## src/rtl/fifo_read_transmitter.sv

```systemverilog
// Read-domain FIFO drain: pops one word at a time and shifts it out MSB-first,
// followed by an acknowledge slot; a NACK latches nack_error and halts draining.
module fifo_read_transmitter #(
    parameter int data_size = 8,
    parameter int clk_div   = 4
) (
    input  logic                 read_clk,
    input  logic                 read_reset,
    input  logic [data_size-1:0] read_data,
    input  logic                 read_empty,
    output logic                 read_increment,
    input  logic                 enable,
    input  logic                 ack_in,
    input  logic                 clear_error,
    output logic                 serial_out,
    output logic                 bit_valid,
    output logic                 byte_done,
    output logic                 nack_error,
    output logic                 busy
);

    localparam int bit_w = $clog2(data_size + 1);
    localparam int div_w = $clog2(clk_div);
    localparam logic [bit_w-1:0] bit_last = bit_w'(data_size - 1);
    localparam logic [div_w-1:0] div_last = div_w'(clk_div - 1);

    typedef enum logic [1:0] {
        IDLE,
        SHIFT,
        ACK
    } state_t;

    state_t               state;
    state_t               state_next;
    logic [data_size-1:0] shift_reg;
    logic [bit_w-1:0]     bit_cnt;
    logic [div_w-1:0]     div_cnt;
    logic                 div_tick;
    logic                 nack_set;

    always_comb begin
        state_next     = state;
        read_increment = 1'b0;
        serial_out     = 1'b1;
        bit_valid      = 1'b0;
        byte_done      = 1'b0;
        busy           = 1'b0;
        nack_set       = 1'b0;
        div_tick       = (div_cnt == div_last);
        case (state)
            IDLE: begin
                read_increment = enable & ~read_empty & ~nack_error & ~read_reset;
                if (read_increment) state_next = SHIFT;
            end
            SHIFT: begin
                busy       = 1'b1;
                serial_out = shift_reg[data_size-1];
                bit_valid  = div_tick;
                if (div_tick && bit_cnt == bit_last) state_next = ACK;
            end
            ACK: begin
                busy = 1'b1;
                if (div_tick) begin
                    state_next = IDLE;
                    byte_done  = ~ack_in;
                    nack_set   = ack_in;
                end
            end
            default: state_next = IDLE;
        endcase
    end

    always_ff @(posedge read_clk) begin
        if (read_reset) begin
            state      <= IDLE;
            shift_reg  <= '0;
            bit_cnt    <= '0;
            div_cnt    <= '0;
            nack_error <= 1'b0;
        end else begin
            state <= state_next;
            // A NACK sampled in the same cycle as clear_error keeps the flag set.
            if (nack_set)
                nack_error <= 1'b1;
            else if (clear_error)
                nack_error <= 1'b0;
            case (state)
                IDLE: begin
                    if (read_increment) begin
                        shift_reg <= read_data;
                        bit_cnt   <= '0;
                        div_cnt   <= '0;
                    end
                end
                SHIFT: begin
                    if (div_tick) begin
                        div_cnt   <= '0;
                        shift_reg <= shift_reg << 1;
                        bit_cnt   <= (bit_cnt == bit_last) ? '0 : bit_cnt + bit_w'(1);
                    end else begin
                        div_cnt <= div_cnt + div_w'(1);
                    end
                end
                ACK: begin
                    div_cnt <= div_tick ? '0 : div_cnt + div_w'(1);
                end
                default: begin
                    div_cnt <= '0;
                    bit_cnt <= '0;
                end
            endcase
        end
    end

endmodule

```

## config.mk

```make
export PLATFORM = ihp-sg13g2
export DESIGN_NAME = fifo_read_transmitter
export DESIGN_NICKNAME = d
export VERILOG_FILES = /design/src/rtl/fifo_read_transmitter.sv
export SDC_FILE = /design/constraint.sdc
export NUM_CORES = 1
export LEC_CHECK = 0
export ABC_AREA = 0
export BUFFER_PORTS_ARGS = -buffer_cell sg13g2_buf_4
export CAP_MARGIN = 20
export CORE_UTILIZATION = 30
export DETAILED_ROUTE_END_ITERATION = 12
export PLACE_DENSITY = 0.57
export SETUP_SLACK_MARGIN = 0.3
export SKIP_LAST_GASP = 1
export SLEW_MARGIN = 20
export SYNTH_ARGS = -nofsm -noshare
export SYNTH_HDL_FRONTEND = slang
export SYNTH_SLANG_ARGS = --single-unit
```

## constraint.sdc

```tcl
create_clock -name read_clk -period 2 [get_ports read_clk]
set_clock_uncertainty 0.15 [all_clocks]
set_input_delay 0.1 -clock read_clk [delete_from_list [all_inputs] [get_ports read_clk]]
set_output_delay 0.1 -clock read_clk [all_outputs]
set_load 0.02 [all_outputs]
```

==> flow_summary.json, run 1 <==
{
  "status": "finished, final reports clean",
  "whs_path_depth": 3,
  "largest_register_ffs": 8,
  "ys.flop_type": "dfrbpq_1",
  "cp-end-kind": "register",
  "via_count": 852,
  "clk_pin_slew_ns": 0.04,
  "finalCritPeriodShare_pct": 72.0,
  "initial_core_util_pct": 31.3,
  "rsz0062_at_grt": "no",
  "track_usage_pct": 3.92,
  "antenna_found_initial": 0,
  "viasPerCell": 5.29,
  "worstPathRequired_ns": 1.92,
  "setup_viol": 0,
  "syn_area_mm2": 0.00185,
  "grt-ovfl-total": 0,
  "grt_max_degree": 9,
  "drc": 0,
  "diodes": 0,
  "die_h_um": 114,
  "synth_comb_area_leader": "simple AND/OR/NAND/NOR gates",
  "grt_pass1_vias": 920,
  "drv_fanout": 0,
  "rr_worst_depth": 3,
  "synth_commonest_cells": "dfrbpq_1 (17), nand2_1 (17), a21oi_1 (13)",
  "first_pass_iters": 3,
  "synth.avg_cell_area_um2": 16.1,
  "synth_largest_area_cell": "dfrbpq_1",
  "start_kind": "register",
  "ioPinCount": 20,
  "crit_chain": "nand2_1 > o21ai_1 > mux2_1",
  "core_mm2": 0.00591,
  "r2r_start": "div_cnt[0]",
  "dp.cells": 150,
  "clkLatencyLatePin_ns": 0.19,
  "die_w_um": 114,
  "drt_iter0_markers": 53,
  "ir_drop_mv": 3.59,
  "drv_slew": 0,
  "hold_violations": 0,
  "cts_tree": "done",
  "ys_warn_count": 1,
  "cts-htree-levels": 2,
  "min_path_type": "in -> reg",
  "port_buffers": 19,
  "cts_buffer_depth": 2,
  "r2r-end": "shift_reg[4]",
  "rows": 20,
  "grt_first_pass_wirelength_um": 5440,
  "dieArea_mm2": 0.0129,
  "min_period_ns": 1.44,
  "layout.cells.non_filler": 161,
  "synth-seq-cells": 17,
  "tap-cell-count": 0,
  "cts_buffers": 5,
  "hpwl_um": 2580,
  "setup_tns_ns": 0,
  "netlist_top_cells_area": "dfrbpq_1 (45%), mux2_1 (7.9%), nand2_1 (6.7%)",
  "synth_mux_area_share_pct": 8.93,
  "yosysSeqAreaShare_pct": 45.0,
  "relSlewSlack_pct": 80.4,
  "routedWlPerCell_um": 20.0,
  "cts-root-buf": "buf_4",
  "min_from": "read_reset",
  "critPathMaxFanout": 7,
  "drive_gt1_share_pct": 16.8,
  "finalCoreUtilization_pct": 39.1,
  "synth_cell_types": 29,
  "synth_top_area_share_pct": 45.0,
  "routed_wl_um": 3220,
  "syn_inst": 115,
  "final_net_count": 174,
  "slowest_stage": "o21ai_1",
  "synth-simple-area-share_pct": 25.3,
  "synth-compound-area-share_pct": 10.2,
  "synthXorXnorAreaFrac_pct": 1.57,
  "cts_sinks": 17,
  "worstMarginPinSlew_ns": 0.491,
  "whs_endpoint": "shift_reg[5]",
  "antenna_left": 0,
  "fill_cells": 392,
  "place.gp.congestion": 0.459,
  "r2r_slack_ns": 0.56,
  "syn2layout_area_growth_pct": 25.0,
  "max_stage_delay_ns": 0.46,
  "maxCapViolations": 0,
  "cp.arrival_ns": 1.36,
  "critical_path_class": "reg -> reg",
  "power_leakage_uw": 0.232,
  "power_density_mw_per_mm2": 311,
  "fmax_ghz": 0.694
}
## kinds of logic after synthesis
family                 Yosys count
AND/OR/NAND/NOR                 52
AO/OA/AOI/OAI                   20
flip-flops                      17
buffers and inverters           14
multiplexers                     9
XOR/XNOR                         2
other                            1
## placed cells by master (no fill, tap or decap)
cell type / Yosys / layout
nand3b_1: 2 / 2
or2_1: 2 / 2
xnor2_1: 1 / 1
inv_1: 6 / 9
dlygate4sd3_1: 0 / 3
dfrbpq_1: 17 / 17
a221oi_1: 1 / 1
buf_1: 2 / 8
tiehi: 1 / 17
o21ai_1: 5 / 5
nor2_1: 3 / 3
nand4_1: 2 / 2
a21oi_1: 13 / 13
nand2_1: 17 / 17
xor2_1: 1 / 1
nor4_1: 3 / 3
nand2b_1: 3 / 3
nand3_1: 4 / 4
nor2b_1: 10 / 10
a22oi_1: 1 / 1
and4_1: 1 / 1
nor3_1: 1 / 1
and3_1: 2 / 2
mux2_1: 8 / 8
mux2_2: 1 / 1
buf_4: 1 / 24
nor2_2: 2 / 2
## worst max path at each step
stage / startpoint / to / cells after the start
6_report: div_cnt[0] / shift_reg[4] / 3
5_1_grt: div_cnt[0] / shift_reg[4] / 3
4_1_cts: state[1] / nack_error / 5
3_5_place_dp: div_cnt[0] / shift_reg[4] / 3
3_3_place_gp: div_cnt[0] / shift_reg[6] / 3
2_1_floorplan: state[1] / shift_reg[1] / 6
## per-stage QoR
stage	hold slack (ns)	setup WS, ns	area (um2)	power, uW
after floorplan	0.0689	0.841	1970	516
after CTS	0.0230	0.548	2310	724
after global routing	0.0275	0.409	2310	745
final	0.0244	0.559	2310	718
after global placement	0.125	0.587	2170	538
after detailed placement	0.145	0.575	2170	539
## critical path: cells and delay by family (launching register included)
family / cells / cell delay (ns)
AOI/OAI and AO/OA: 1 / 0.46
DFF: 1 / 0.26
muxes: 1 / 0.25
and+or+nand+nor: 1 / 0.20
## metal layers
metal | track usage (%) | routed length [um]
Metal5 | 0 | 0
Metal4 | 0 | 28
Metal3 | 6.14 | 1400
Metal2 | 9.98 | 1790
## power by group
group / switching, uW / internal [uW] / total, uW
sequential: 3.70 / 469 / 473
combinational: 28.9 / 34.1 / 63.0
clock: 85.9 / 96.3 / 182
total: 119 / 600 / 718
## what timing repair did
item	CTS	global route
hold endpoints to repair	2	0
setup buffers	0	0
hold buffers	3	0
resized for setup	0	0
endpoints found under the setup margin	0	0
## cell type report
type	instances	area, um2	area share [%]
multi-input cells	83	851	36.8
clock buffers	5	72.6	3.14
repair buffers	30	383	16.6
flip-flops and latches	17	833	36.0
inverters	6	32.7	1.41
tie cells	17	123	5.34
clock inverters	3	16.3	0.706
Power figures use the tool's default switching activity.
==> inputs of run 2 (changes only) <==
==> constraint.sdc (replaced) <==
create_clock -name read_clk -period 1.5 [get_ports read_clk]
set_clock_uncertainty 0.15 [all_clocks]
set_input_delay 0.075 -clock read_clk [delete_from_list [all_inputs] [get_ports read_clk]]
set_output_delay 0.075 -clock read_clk [all_outputs]
set_load 0.02 [all_outputs]
==> run 2 against run 1 <==
Effect of this change:
- count of clock-buffer cells in the layout stayed put
- critical endpoint is now busy
- sequential share of layout area is 2.1 points lower
- die area stayed put
- wire length is 11% higher
- clock power is 32% higher
- largest power group unchanged
- sequential cell count stayed put
- sequential power is 34% higher
==> flow_summary.json, run 2 (synthesis gave the netlist of run 1 again) <==
{
  "clk_pin_slew_ns": 0.04,
  "initial_core_util_pct": 31.3,
  "r2r_start": "state[0]",
  "syn2layout_area_growth_pct": 34.2,
  "drt_iter0_markers": 67,
  "worstMarginPinSlew_ns": 0.178,
  "min_from": "read_data[4]",
  "r2r_slack_ns": 0.33,
  "rows": 20,
  "relSlewSlack_pct": 92.9,
  "dieArea_mm2": 0.0129,
  "cts_buffer_depth": 2,
  "min_period_ns": 1.21,
  "finalCritPeriodShare_pct": 80.5,
  "wl_metal2_um": 2110,
  "antenna_left": 0,
  "first_pass_iters": 4,
  "cts_buffers": 5,
  "rr_worst_depth": 6,
  "port_buffers": 19,
  "holdWs_ns": 0.0194,
  "via_count": 918,
  "worstPathRequired_ns": 1.27,
  "cts-htree-levels": 2,
  "clkLatencyLatePin_ns": 0.19,
  "power_leakage_uw": 0.225,
  "setup_tns_ns": 0,
  "viasPerCell": 5.25,
  "grt_max_degree": 9,
  "crit_family": "buffers and inverters",
  "crit_path_start": "state[0]",
  "cts_sinks": 17,
  "routedWlPerCell_um": 20.4,
  "routed_wl_um": 3570,
  "start_kind": "register",
  "max_stage_delay_ns": 0.21,
  "core_mm2": 0.00591,
  "crit_chain": "buf_1 > nor2b_2 > buf_1 > or2_1 > buf_4",
  "final_cell_mix": "buf_4 (24), nand2_1 (17), tiehi (17), buf_1 (17), a21oi_1 (13)",
  "drc": 0,
  "preCtsSetupSlack_ns": 0.183,
  "grt_pass1_vias": 936,
  "hold_violations": 0,
  "drive_gt1_share_pct": 21.7,
  "power_density_mw_per_mm2": 392,
  "hpwl_um": 2580,
  "fmax_ghz": 0.828,
  "whs_endpoint": "shift_reg[4]",
  "cp_num_buf_inv": 3,
  "diodes": 0,
  "grt_first_pass_wirelength_um": 5660,
  "place.gp.congestion": 0.464,
  "critPathMaxFanout": 4,
  "r2r-end": "shift_reg[1]",
  "drv_slew": 0,
  "whs_path_depth": 4,
  "wl_metal4_um": 87,
  "setup_ws_ns": 0.292,
  "rsz0062_at_grt": "yes",
  "ir_drop_mv": 2.31,
  "die_h_um": 114,
  "crit_top_cell": "buf_1",
  "final_common_cell": "buf_4",
  "cp-end-kind": "output pin",
  "track_usage_pct": 4.09,
  "grt-ovfl-total": 0,
  "ioPinCount": 20,
  "power_uw": 973,
  "status": "finished, final reports clean",
  "final_net_count": 188,
  "dr_wl_metal3_um": 1370,
  "cp.arrival_ns": 0.98,
  "critical_path_class": "reg -> out",
  "slowest_stage": "dfrbpq_2",
  "setup_viol": 0,
  "min_path_type": "in -> reg",
  "antenna_found_initial": 0,
  "largest_register_ffs": 8,
  "die_w_um": 114,
  "drv_fanout": 0,
  "maxCapViolations": 0,
  "cts_tree": "done",
  "finalCoreUtilization_pct": 42.0,
  "cts-root-buf": "buf_4",
  "tap-cell-count": 0
}
run 2: cell types whose count changed in the layout (fill, tap and decap cells not counted), sizes merged:
cell         change
buf             +13
dlygate4sd3      +1
run 2: cell type report:
| type | instances | area [um2] |
|---|---|---|
| Timing Repair Buffer | 44 | 530 |
| Inverter | 6 | 32.7 |
| Clock buffer | 5 | 72.6 |
| Sequential cell | 17 | 842 |
| Multi-Input combinational cell | 83 | 865 |
| Tie cell | 17 | 123 |
| Clock inverter | 3 | 16.3 |
| Fill cell | 381 | 3430 |
run 2: worst register-to-register path, delay by kind of cell, from the launching register on:
kind	cells	stage delay [ns]
AOI/OAI and AO/OA	1	0.07
buffers and inverters	2	0.24
DFF	1	0.21
muxes	1	0.17
and+or+nand+nor	2	0.23
run 2: per-stage QoR:
step                cells  instance area, um2
CTS                   164                2370
floorplan             131                1970
finish                175                2480
detailed placement    151                2180
global route          175                2480
global placement      151                2180
run 2: worst max-delay path by stage:
stage,endpoint,slack [ns],cells after the start
finish,busy,0.29,5
global route,busy,0.23,5
CTS,serial_out,0.29,5
detailed placement,shift_reg[1],0.18,3
global placement,shift_reg[4],0.21,6
floorplan,shift_reg[1],0.34,6
run 2: timing repair:
| action | in CTS | in global routing |
|---|---|---|
| setup buffers | 1 | 11 |
| hold endpoints to repair | 5 | 0 |
| hold buffers | 4 | 0 |
| resized for setup | 3 | 9 |
| pin swaps | 2 | 1 |
| endpoints found under the setup margin | 10 | 12 |
run 2: routing by layer:
| metal | vias to the layer above | global-route usage [%] | share of wire (%) |
|---|---|---|---|
| Metal4 | 0 | 0 | 2.4 |
| Metal1 | 505 | - | - |
| Metal2 | 394 | 11.0 | 59 |
| Metal3 | 19 | 5.99 | 38 |
| Metal5 | - | 0 | 0 |
run 2: power by group:
part           total, uW  internal (uW)  switching (uW)
sequential           632            627            5.10
combinational       99.3           56.1            43.2
clock                241            128             113
